File: src/rtl/prog_loader.sv
// prog_loader: banked run-time memories streamed out as framed serial
// packets, then core run supervision with done handshake and timeout.
module prog_loader #(
  parameter int DATA_W = 8,
  parameter int ADDR_W = 4,
  parameter int NBANKS = 2,
  parameter int CLK_DIV = 2,
  parameter int RUN_TIMEOUT = 0,
  localparam int FRAME_W = 1 + DATA_W + ADDR_W,
  localparam int MODE_W = $clog2(NBANKS + 2),
  localparam int BSEL_W = (NBANKS > 1) ? $clog2(NBANKS) : 1
) (
  input  logic              clk,
  input  logic              rst,
  input  logic              wr_en,
  input  logic [BSEL_W-1:0] wr_bank,
  input  logic [ADDR_W-1:0] wr_addr,
  input  logic [DATA_W-1:0] wr_data,
  input  logic [ADDR_W:0]   len_in,
  input  logic              start,
  input  logic              done_in,
  output logic              mosi_out,
  output logic              sclk_out,
  output logic [MODE_W-1:0] mode_out,
  output logic              busy,
  output logic              done_out,
  output logic              timeout_out
);

  localparam int DEPTH = 2 ** ADDR_W;
  localparam int BIT_W = $clog2(FRAME_W);
  localparam int DIV_W = (CLK_DIV > 2) ? $clog2(CLK_DIV) : 1;
  localparam int RUN_W = (RUN_TIMEOUT > 1) ? $clog2(RUN_TIMEOUT) : 1;
  localparam logic [BSEL_W:0]   NB = (BSEL_W + 1)'(NBANKS);
  localparam logic [BSEL_W-1:0] B_LAST = BSEL_W'(NBANKS - 1);
  localparam logic [BIT_W-1:0]  BIT_LAST = BIT_W'(FRAME_W - 1);
  localparam logic [DIV_W-1:0]  DIV_LAST = DIV_W'(CLK_DIV - 1);
  localparam logic [DIV_W-1:0]  DIV_HALF = DIV_W'(CLK_DIV / 2);
  localparam logic [DIV_W-1:0]  SETUP_LAST = DIV_W'(1);
  localparam logic [RUN_W-1:0]  RUN_LAST = RUN_W'(RUN_TIMEOUT - 1);
  localparam logic [MODE_W-1:0] MODE_RUN = MODE_W'(NBANKS + 1);

  typedef enum logic [2:0] {
    S_IDLE, S_SETUP, S_SHIFT, S_GAP, S_RUN, S_FIN
  } state_t;

  state_t state, state_d;

  logic [DATA_W-1:0]  mem [NBANKS][DEPTH];
  logic [ADDR_W:0]    len_q;
  logic [BSEL_W-1:0]  b;
  logic [ADDR_W-1:0]  w;
  logic [DIV_W-1:0]   cnt;
  logic [BIT_W-1:0]   bit_i;
  logic [RUN_W-1:0]   run_cnt;
  logic               timeout_q;
  logic [FRAME_W-1:0] frame;
  logic [MODE_W-1:0]  bank_mode;
  logic               w_last, b_last, bit_end, run_to;

  // memory is deliberately left out of reset so programs survive rst
  always_ff @(posedge clk) begin
    if (wr_en && state == S_IDLE && {1'b0, wr_bank} < NB)
      mem[wr_bank][wr_addr] <= wr_data;
  end

  assign frame = {1'b0, mem[b][w], w};
  assign bank_mode = MODE_W'(b) + MODE_W'(1);
  assign w_last = ({1'b0, w} == len_q - 1'b1);
  assign b_last = (b == B_LAST);
  assign bit_end = (cnt == DIV_LAST);
  assign run_to = (RUN_TIMEOUT != 0) && (run_cnt == RUN_LAST);
  assign timeout_out = timeout_q;

  always_ff @(posedge clk) begin
    if (rst) state <= S_IDLE;
    else state <= state_d;
  end

  always_comb begin
    state_d = state;
    unique case (state)
      S_IDLE:
        if (start) state_d = (len_in == '0) ? S_RUN : S_SETUP;
      S_SETUP:
        if (cnt == SETUP_LAST) state_d = S_SHIFT;
      S_SHIFT:
        if (bit_end && bit_i == BIT_LAST) state_d = S_GAP;
      S_GAP:
        state_d = (w_last && b_last) ? S_RUN : S_SETUP;
      S_RUN:
        if (done_in || run_to) state_d = S_FIN;
      S_FIN:
        if (!start) state_d = S_IDLE;
      default:
        state_d = S_IDLE;
    endcase
  end

  always_comb begin
    mode_out = '0;
    mosi_out = 1'b0;
    sclk_out = 1'b0;
    busy = (state != S_IDLE);
    done_out = 1'b0;
    unique case (state)
      S_SETUP: begin
        mode_out = bank_mode;
        mosi_out = frame[0];
      end
      S_SHIFT: begin
        mode_out = bank_mode;
        mosi_out = frame[bit_i];
        sclk_out = (cnt >= DIV_HALF);
      end
      S_RUN: mode_out = MODE_RUN;
      S_FIN: done_out = 1'b1;
      default: ;
    endcase
  end

  always_ff @(posedge clk) begin
    if (rst) begin
      len_q <= '0;
      b <= '0;
      w <= '0;
      cnt <= '0;
      bit_i <= '0;
      run_cnt <= '0;
      timeout_q <= 1'b0;
    end else begin
      run_cnt <= (state == S_RUN) ? run_cnt + 1'b1 : '0;
      unique case (state)
        S_IDLE: begin
          cnt <= '0;
          bit_i <= '0;
          b <= '0;
          w <= '0;
          if (start) begin
            len_q <= len_in;
            timeout_q <= 1'b0;
          end
        end
        S_SETUP:
          cnt <= (cnt == SETUP_LAST) ? '0 : cnt + 1'b1;
        S_SHIFT:
          if (bit_end) begin
            cnt <= '0;
            bit_i <= bit_i + 1'b1;
          end else begin
            cnt <= cnt + 1'b1;
          end
        S_GAP: begin
          cnt <= '0;
          bit_i <= '0;
          if (!w_last) begin
            w <= w + 1'b1;
          end else if (!b_last) begin
            b <= b + 1'b1;
            w <= '0;
          end
        end
        S_RUN:
          if (run_to && !done_in) timeout_q <= 1'b1;
        default: ;
      endcase
    end
  end

endmodule

File: config.mk
export PLATFORM = asap7
export DESIGN_NAME = prog_loader
export DESIGN_NICKNAME = d
export VERILOG_FILES = /design/src/rtl/prog_loader.sv
export SDC_FILE = /design/constraint.sdc
export NUM_CORES = 1
export LEC_CHECK = 0
export ABC_AREA = 1
export BUFFER_PORTS_ARGS = -buffer_cell BUFx4_ASAP7_75t_R
export CORE_MARGIN = 0.75
export CORE_UTILIZATION = 40
export CORNER = BC
export CTS_CLUSTER_SIZE = 10
export DETAILED_ROUTE_END_ITERATION = 8
export SLEW_MARGIN = 25
export SYNTH_ARGS = -nofsm -noshare
export SYNTH_HDL_FRONTEND = slang
export SYNTH_SLANG_ARGS = --single-unit
File: constraint.sdc
# times in ps, capacitances in fF
create_clock -name clk -period 470 [get_ports clk]
set_input_delay 94 -clock clk [delete_from_list [all_inputs] [get_ports clk]]
set_output_delay 94 -clock clk [all_outputs]
set_load 1 [all_outputs]
Word-level counts from Yosys, hierarchy flattened
Memory sizes are Yosys's and may differ from the RTL's. A register that Yosys moved wholly into a read port is not among the register bits.
Index checks and enable logic that the tools add are counted.

storage, ports and cells
  flip-flop bits (word level) = 18
  RAM bits = 256
  input port bits = 23
  output and inout port bits = 7
  logic and storage cells = 85
  memories = 1

memories
  memory  words  bits a word  rd ports  clocked after memory_dff  wr ports  RTL line  RTL
  mem     2      128          1         1                         1         49        logic [DATA_W-1:0] mem [NBANKS][DEPTH];

operators by class
  add/subtract/negate cells = 6
  magnitude comparators = 5
  equal/unequal tests = 15
  mux-type cells = 33
  bitwise operators = 2
  reductions and logical operators = 17

operators by type and width
  operator             number
  $mux 128             1
  $bmux 8 s4           1
  $demux 8 s4          1
  $mux 8               3
  $mux 3               7
  $pmux 3 s6           1
  $pmux 4 s2           2
  $ne 2x2->1 const B   7
  $mux 4               3
  $ge 5x5->1 const B   2
  $not 4->5            2
  $mux 1               9
  $add 4x1->4 const B  2
  $reduce_and 2->1     4
  $eq 3x2->1 const B   2
  $eq 3x3->1 const B   2
  $pmux 1 s2           3
  $reduce_bool 3->1    2
  $eq 4x5->1           1
  $logic_not 5->1      1
  $lt 4x5->1 const B   1
  $lt 5x1->1 const B   1
  $reduce_and 5->1     1
  $sub 5x1->5 const B  1
  12 further kinds     18

Depth between registers and ports, before layout
Gate-level depths: netlist of the first run.

  depth after elaboration = 7
  gate-level depth with buffers = 13
  gate-level depth less buffers = 12

Worst setup path before layout of the first run
Ideal clock, no wire load.

  kind = register to output
  start point = register with a tool-made name
  end point = output port mosi_out
  arrival = 194.2 ps
  required time = 376.0 ps
  setup slack = 181.8 ps
  cell stages (with the launch flop) = 13
  buffers on the path = 3
  path through = DFFHQNx1 -> BUFx4f -> INVx3 -> BUFx6f -> BUFx3 -> AO21x1 -> AOI21x1 -> OAI21x1 -> NAND2x1 -> AOI211x1 -> OAI21x1 -> NOR2x1 -> OAI21x1

RTL lines
  what              RTL line  RTL
  end: declaration  22        output logic mosi_out,

==> results of run 1 <==
## cells in the mapped netlist
cell,count,share of area (%)
DFFHQNx1_ASAP7_75t_R,275,38
NAND2x1_ASAP7_75t_R,271,11
OA21x2_ASAP7_75t_R,210,10
AO21x1_ASAP7_75t_R,128,5.4
NOR2x1_ASAP7_75t_R,128,5.4
AOI21x1_ASAP7_75t_R,107,6.0
OAI21x1_ASAP7_75t_R,90,5.0
INVx1_ASAP7_75t_R,81,1.7
BUFx2_ASAP7_75t_R,51,1.8
AND2x2_ASAP7_75t_R,48,2.0
BUFx6f_ASAP7_75t_R,32,2.2
NAND2x2_ASAP7_75t_R,28,2.0
BUFx3_ASAP7_75t_R,22,0.92
AOI211x1_ASAP7_75t_R,17,1.4
AND3x4_ASAP7_75t_R,16,1.6
BUFx4f_ASAP7_75t_R,12,0.67
AND3x1_ASAP7_75t_R,11,0.46
OA211x2_ASAP7_75t_R,11,0.61
NOR2x2_ASAP7_75t_R,7,0.49
AO21x2_ASAP7_75t_R,6,0.29
INVx2_ASAP7_75t_R,5,0.14
NAND3x1_ASAP7_75t_R,4,0.31
OR2x2_ASAP7_75t_R,4,0.17
XOR2x2_ASAP7_75t_R,4,0.31
AO221x1_ASAP7_75t_R,3,0.21
OR3x1_ASAP7_75t_R,3,0.13
OR5x1_ASAP7_75t_R,3,0.17
INVx3_ASAP7_75t_R,2,0.070
OR4x1_ASAP7_75t_R,2,0.098
OR4x2_ASAP7_75t_R,2,0.11
AND2x4_ASAP7_75t_R,1,0.070
AND3x2_ASAP7_75t_R,1,0.049
AO22x1_ASAP7_75t_R,1,0.063
AOI22x1_ASAP7_75t_R,1,0.070
INVx4_ASAP7_75t_R,1,0.042
OAI22x1_ASAP7_75t_R,1,0.070
TIELOx1_ASAP7_75t_R,1,0.021
XNOR2x2_ASAP7_75t_R,1,0.077
## through the flow
stage	instances	instance area, µm²	worst slack, ps	total power [W]	utilization (%)
after global routing	1729	218	4.20	0.00385	42.0
after global placement	1684	206	97.8	0.00275	39.8
after detailed placement	1684	206	102	0.00275	39.8
after CTS	1729	217	23.3	0.00375	41.9
final	1729	218	15.4	0.00374	42.0
after floorplan	1591	209	182	0.00265	-
## repair_timing
action                     CTS  global route
gates resized for setup      0             5
setup endpoints to repair    0             1
hold buffers                 0             0
hold endpoints to repair     0             0
## worst max-delay path, delay by kind of cell (launching register included)
family | cells | cell delay [ps]
flip-flops | 1 | 52
AND/OR/NAND/NOR | 7 | 99
buffers and inverters | 3 | 73
AO/OA/AOI/OAI | 3 | 31
## power groups by stage
| stage | Combinational [W] | Clock [W] | Sequential, W |
|---|---|---|---|
| floorplan | 0.000981 | 0 | 0.00167 |
| global route | 0.00110 | 0.00105 | 0.00170 |
| global placement | 0.00104 | 0 | 0.00171 |
| finish | 0.00105 | 0.00101 | 0.00168 |
| detailed placement | 0.00105 | 0 | 0.00171 |
| CTS | 0.00105 | 0.00102 | 0.00168 |
## cell families after synthesis
family                    count (synthesis)  synth area share, %
and+or+nand+nor                         529                 24.3
other                                     1               0.0209
buffers and inverters                   206                 7.55
DFF                                     275                 38.4
xor gates and xnor gates                  5                0.384
AOI/OAI and AO/OA                       575                 29.4
## path summary, 6_finish.rpt
path	to	slack [ps]	cells after the start
max	mosi_out	15	13
min	w[3]	39	2
max reg2reg	w[3]	192	12
min reg2reg	mem[1][35]	44	2
## placed cells by master, fill, tap and decap left out, types with 4 or more instances in the layout
cell                  count
NOR2x1_ASAP7_75t_R      128
NOR2x2_ASAP7_75t_R        7
DFFHQNx1_ASAP7_75t_R    273
OA211x2_ASAP7_75t_R      11
NAND2x1_ASAP7_75t_R     271
XOR2x2_ASAP7_75t_R        4
BUFx2_ASAP7_75t_R        13
AND2x2_ASAP7_75t_R       46
AOI211x1_ASAP7_75t_R     17
INVx1_ASAP7_75t_R        81
OAI21x1_ASAP7_75t_R      90
OA21x2_ASAP7_75t_R      210
INVx2_ASAP7_75t_R         5
AO21x2_ASAP7_75t_R        6
OR2x2_ASAP7_75t_R         4
AOI21x1_ASAP7_75t_R     107
NAND2x2_ASAP7_75t_R      28
BUFx3_ASAP7_75t_R         9
AND3x4_ASAP7_75t_R       16
BUFx16f_ASAP7_75t_R      28
BUFx4_ASAP7_75t_R        29
NAND3x1_ASAP7_75t_R       4
AND3x1_ASAP7_75t_R       11
AO21x1_ASAP7_75t_R      128
## sequential cells by signal (all words and copies together), names as in the netlist, named ones only
signal,count
b,1
bit_end,1
bit_i,4
len_q,5
mem,256
state,3
w,4
## layer usage
metal / global-route usage [%] / vias up / part of all wire, %
M2: 23.9 / 7573 / 45
M1: - / 5155 / -
M7: 0 / - / 0
M6: 0 / 0 / 0
M5: 1.29 / 0 / 1.4
M4: 1.70 / 65 / 6.8
M3: 18.4 / 470 / 47
## area by class of cell
type	count	area, µm²
inverters	89	4.07
fillers	2502	301
tie cells	1	0.0437
multi-input cells	1109	113
well taps	168	4.90
clock buffers	45	10.9
flip-flops and latches	275	80.2
repair buffers	42	4.39
==> reports/metrics.sh, run 1 <==
OUTCOME='finished, final reports clean'
CTS.PATH.MAX_BUFFERS=3
TRITONCTS_CLOCK_TREE='built'
DETAILEDPLACEMENTHPWL_UM=2900
PORT_BUFFERS=28
FIRST_PASS_GRT_WIRE_LENGTH_UM=6890
DIE_WIDTH_UM=24.4
SYNTHDISTINCTLIBCELLS=38
POST_SYNTHESIS_AREA_PER_INSTANCE_UM2=0.131
CTS_H_TREE_LVLS=1
YOSYSWARNINGCOUNT=1
DIE_AREA_UM2=593
CRIT_PATH_START_KIND='register'
CLOCK_POWER_SHARE_PCT=26.9
POWER.SWITCHING_W=0.00106
DIE_H_UM=24.4
CAP_VIOL_MAX_COUNT=0
POST-ROUTE-PERIOD-UTIL_PCT=96.7
LAYOUT_MIN_CYCLE_TIME_PS=455
CLASS_OF_THE_MOST_CRITICAL_SETUP_PATH='register to primary output'
GRT_SETUP_UNREPAIRED='false'
WORSTREG2REGSTART='w[1]'
GP_CONGESTION=0.555
MAX_SLEW_MARGIN_PCT=55.4
DRT.ANTENNA.VIOLATING_NETS=0
CRIT_PATH_CELL_TRACE='INVx3 > BUFx6f > AND2x2 > OAI21x1 > NOR2x1 > NAND2x1 > NAND2x1 > AOI21x1 > NOR2x1 > NAND2x1 > NOR2x1 > OAI21x1 > BUFx4'
MAX_STAGE_DELAY_PS=52
NETS_IN_THE_SYNTHESIZED_NETLIST=1614
SYN_AREA_UM2=209
PLACEABLECOREAREA_UM2=518
WORST_HOLD_STARTPOINT='rst'
FINALSETUPTNS_PS=0
CELLPOWERDENSITY_mW_PER_MM2=17200
SWITCHING_SHARE_PCT=28.3
INTERNAL-POWER_W=0.00268
DRT_ITER0_MARKERS=273
POST_CTS.REPAIR.SETUP_BUFFERS=0
DETAIL_ROUTE.WL_PER_CELL_UM=2.64
ANTENNA_CELLS_INSERTED=0
INITIAL_CORE_UTIL_PCT=40.3
CRIT_PATH_END_KIND='primary output'
CLOCK_SINKS=275
SLEW_AT_THE_PIN_CLOSEST_TO_ITS_MAX_SLEW_LIMIT_PS=143
DRV_SLEW=0
POST_DRT_VIA_CELL_RATIO=7.67
FINALNETCOUNT=1572
GRT_USAGE_PCT=9.35
PATH_CLK_SLEW_PS=10
SHARE_COMB_OF_TOTAL_POWER_PCT=28.1
SEQPWRFRAC_PCT=44.9
PATH_TYPE_OF_THE_WORST_MIN_DELAY_PATH='input pin to register'
DRT-TOTAL-WL_UM=4570
CTS-BUFFERS-INSERTED=31
TIMING.CLOCK.SKEW_PS=7.57
DR_WL_M3_UM=2150
WL_M2_UM=2040
SYNTH-SEQ-AREA-SHARE_PCT=38.4
DRC=0
CLK_LATENCY_PS=74
TIMING.FINAL.SETUP_VIOLATIONS=0
MAX_CLOCK_FREQ_MHz=2200
BOUNDARYPINS=30
CRITICAL_PATH_ARRIVAL_PS=361
M4_LENGTH_UM=311
DRIVE_ABOVE_1_SHARE_PCT=27.9
STD_CELL_ROWS=84
POSTSYNTHCELLCOUNT=1591
GRT_MAX_DEGREE=77
POST_SYNTHESIS_TO_FINAL_LAYOUT_AREA_GROWTH_PCT=4.13
CP_SLOWEST_CELL='DFFHQNx3_ASAP7_75t_R'
FIRSTDRTPASSITERS=3
FINAL_HOLD_VIOL_COUNT=0
SYNTH.FF_LATCH_COUNT=275
CRIT_REQUIRED_PS=376
DETAILROUTE.VIA_COUNT=13263
OVERFLOW=0
STATIC-LEAKAGE-POWER_nW=144
TIMING.CRITICAL_PATH.FANOUT_MAX=42
PEAKVDDDROP_mV=5.11
TIMING.HOLD.WS_PS=39.4
VIAS_IN_THE_FIRST_GLOBAL_ROUTE=11916
CLOCK_TREE.ROOT_CELL='BUFx8_ASAP7_75t_R'
Power figures use the tool's default switching activity.
==> run 2, diff against run 1 <==
--- a/config.mk
+++ b/config.mk
@@ -10,6 +10,7 @@
 export CORE_MARGIN = 0.75
 export CORE_UTILIZATION = 40
 export CORNER = BC
+export CTS_BUF_LIST = BUFx4_ASAP7_75t_R BUFx8_ASAP7_75t_R
 export CTS_CLUSTER_SIZE = 10
 export DETAILED_ROUTE_END_ITERATION = 8
 export SLEW_MARGIN = 25
==> run 2 against run 1 <==
Compared with the run above: sequential power about the same; critical path type unchanged; via count increased by 0.26%; critical path depth decreased by 1.
==> reports/metrics.sh, run 2 (synthesized netlist as in run 1, its figures left out) <==
CRITICAL_PATH_ARRIVAL_PS=365
OVERFLOW=0
DETAILEDPLACEMENTHPWL_UM=2900
FINAL_HOLD_VIOL_COUNT=0
SLEW_AT_THE_PIN_CLOSEST_TO_ITS_MAX_SLEW_LIMIT_PS=177
DRT_ITER0_MARKERS=276
CELLPOWERDENSITY_mW_PER_MM2=16200
LAYOUT_MIN_CYCLE_TIME_PS=459
POWER.SWITCHING_W=0.00100
CLOCK_TREE.ROOT_CELL='BUFx8_ASAP7_75t_R'
CTS_RESIZED=0
ANTENNA_CELLS_INSERTED=0
CTS_H_TREE_LVLS=2
DR_WL_M3_UM=2140
DETAILROUTE.VIA_COUNT=13297
SHARE_COMB_OF_TOTAL_POWER_PCT=30.3
DRT.ANTENNA.VIOLATING_NETS=0
CRIT_PATH_START_KIND='register'
TIMING.CLOCK.SKEW_PS=3.30
POST-ROUTE-CELL-AREA_UM2=215
POST_DRT_VIA_CELL_RATIO=7.66
PORT_BUFFERS=28
MOST_FLOPS_REGISTER='mem'
CTS.PATH.MAX_BUFFERS=3
POSTCTSHOLDBUFS=0
DRC=0
CRIT_PATH_CELL_TRACE='BUFx6f > AND2x2 > AOI211x1 > NOR2x1 > AOI21x1 > NAND2x1 > AOI21x1 > NOR2x1 > NAND2x1 > NOR2x1 > OAI21x1 > BUFx4'
MAX_SLEW_MARGIN_PCT=44.6
FINAL_CORE_UTIL_PCT=41.4
DRV_SLEW=0
CRIT_PATH_END_KIND='primary output'
FIRSTDRTPASSITERS=4
VIAS_IN_THE_FIRST_GLOBAL_ROUTE=11934
PATH_TYPE_OF_THE_WORST_MIN_DELAY_PATH='register to register'
MAX_STAGE_DELAY_PS=55
SWITCHING_SHARE_PCT=28.9
OUTCOME='finished, final reports clean'
MOSTFREQUENTLAYOUTCELLS='273 x DFFHQNx1_ASAP7_75t_R, 271 x NAND2x1_ASAP7_75t_R, 210 x OA21x2_ASAP7_75t_R'
TRITONCTS_CLOCK_TREE='built'
DETAIL_ROUTE.WL_PER_CELL_UM=2.62
CTS-BUFFERS-INSERTED=34
PATH_CLK_SLEW_PS=11
CLK_LATENCY_PS=63
LAYOUT.CELLS.NON_FILLER=1736
FIRST_PASS_GRT_WIRE_LENGTH_UM=6890
POST-ROUTE-PERIOD-UTIL_PCT=97.7
CP_SLOWEST_CELL='DFFHQNx3_ASAP7_75t_R'
PEAKVDDDROP_mV=2.88
INTERNAL-POWER_W=0.00247
CAP_VIOL_MAX_COUNT=0
CRIT_REQUIRED_PS=376
CLOCK_POWER_SHARE_PCT=21.5
SEQPWRFRAC_PCT=48.2
FINALSETUPTNS_PS=0
FLIP_FLOP_COUNT_OF_THE_LARGEST_REGISTER_ALL_COPIES_AND_WORDS_ADDED=256
CLOCK_SINKS=275
M4_LENGTH_UM=286
MAX_CLOCK_FREQ_MHz=2180
GRT_SETUP_UNREPAIRED='false'
FINALNETCOUNT=1575
TIMING.FINAL.SETUP_VIOLATIONS=0
CLASS_OF_THE_MOST_CRITICAL_SETUP_PATH='register to primary output'
DRIVE_ABOVE_1_SHARE_PCT=28.3
PLACEABLECOREAREA_UM2=518
MOSTFREQUENTLAYOUTCELL='DFFHQNx1_ASAP7_75t_R'
INITIAL_CORE_UTIL_PCT=40.3
TIMING.CRITICAL_PATH.FANOUT_MAX=76
GP_CONGESTION=0.555
POSTPLACECELLAREA_UM2=206
STD_CELL_ROWS=84
POST_SYNTHESIS_TO_FINAL_LAYOUT_AREA_GROWTH_PCT=2.71
BOUNDARYPINS=30
DIE_AREA_UM2=593
GRT_USAGE_PCT=9.42
DIE_H_UM=24.4
WL_M2_UM=2030
LAYOUT_TOP_REGISTERS='mem: 256 flops, len_q: 5 flops'
DIE_WIDTH_UM=24.4
GRT_MAX_DEGREE=77
DRT-TOTAL-WL_UM=4560
STATIC-LEAKAGE-POWER_nW=139
POST_CTS.REPAIR.SETUP_BUFFERS=0
TIMING.CRITICAL_PATH.MODE_CELL='NOR2x1_ASAP7_75t_R'
PLACE_INST=1684
-- run 2: cell count changes in the layout (fill, tap and decap cells not counted) --
cell and delta:
AND2x2_ASAP7_75t_R +2, AND2x4_ASAP7_75t_R -2, BUFx3_ASAP7_75t_R +1, BUFx16f_ASAP7_75t_R -28, BUFx10_ASAP7_75t_R -1, BUFx8_ASAP7_75t_R +36, BUFx4_ASAP7_75t_R +11, BUFx2_ASAP7_75t_R -13
BUFx6f_ASAP7_75t_R +1, INVx2_ASAP7_75t_R +1, BUFx24_ASAP7_75t_R -1
-- run 2: worst max-delay path, delay by kind of cell (launching register included) --
kind | cells | cell delay, ps
buf+inv | 2 | 47
simple gates | 6 | 101
flops | 1 | 55
compound gates | 4 | 46
-- run 2: final timing paths --
path / from / end / slack (ps) / cells after the start
max: register / mosi_out / 11 / 12
max reg2reg: w[1] / w[0] / 192 / 11
min: mem[1][35] / mem[1][35] / 44 / 2
min reg2reg: mem[1][35] / mem[1][35] / 44 / 2
-- run 2: final cells by class --
| class | instances | area, µm² |
|---|---|---|
| clock buffers | 51 | 8.05 |
| clock inverters | 1 | 0.0583 |
| fillers | 2520 | 304 |
| inverters | 89 | 4.07 |
| multi-input cells | 1109 | 113 |
| flip-flops and latches | 275 | 80.2 |
| well taps | 168 | 4.90 |
| tie cells | 1 | 0.0437 |
| repair buffers | 42 | 4.32 |
-- run 2: power by group through the flow --
stage / registers [W] / clock network [W] / logic (W)
after floorplan: 0.00167 / 0 / 0.000981
after global placement: 0.00171 / 0 / 0.00104
after detailed placement: 0.00171 / 0 / 0.00105
after CTS: 0.00168 / 0.000756 / 0.00105
after global routing: 0.00170 / 0.000786 / 0.00110
final: 0.00168 / 0.000747 / 0.00105
-- run 2: through the flow --
stage	hold WS [ps]	power [W]	setup slack (ps)
floorplan	42.9	0.00265	182
global placement	43.8	0.00275	97.8
detailed placement	43.6	0.00275	102
CTS	44.4	0.00349	31.5
global route	45.8	0.00358	6.22
finish	44.3	0.00348	10.7
-- run 2: routing by layer --
layer	part of all wire, %	vias up	global-route usage [%]
M1	-	5165	-
M2	45	7569	23.9
M3	47	483	18.3
M4	6.3	75	1.61
M5	2.0	5	1.93
M6	0.088	0	0
M7	0	-	0
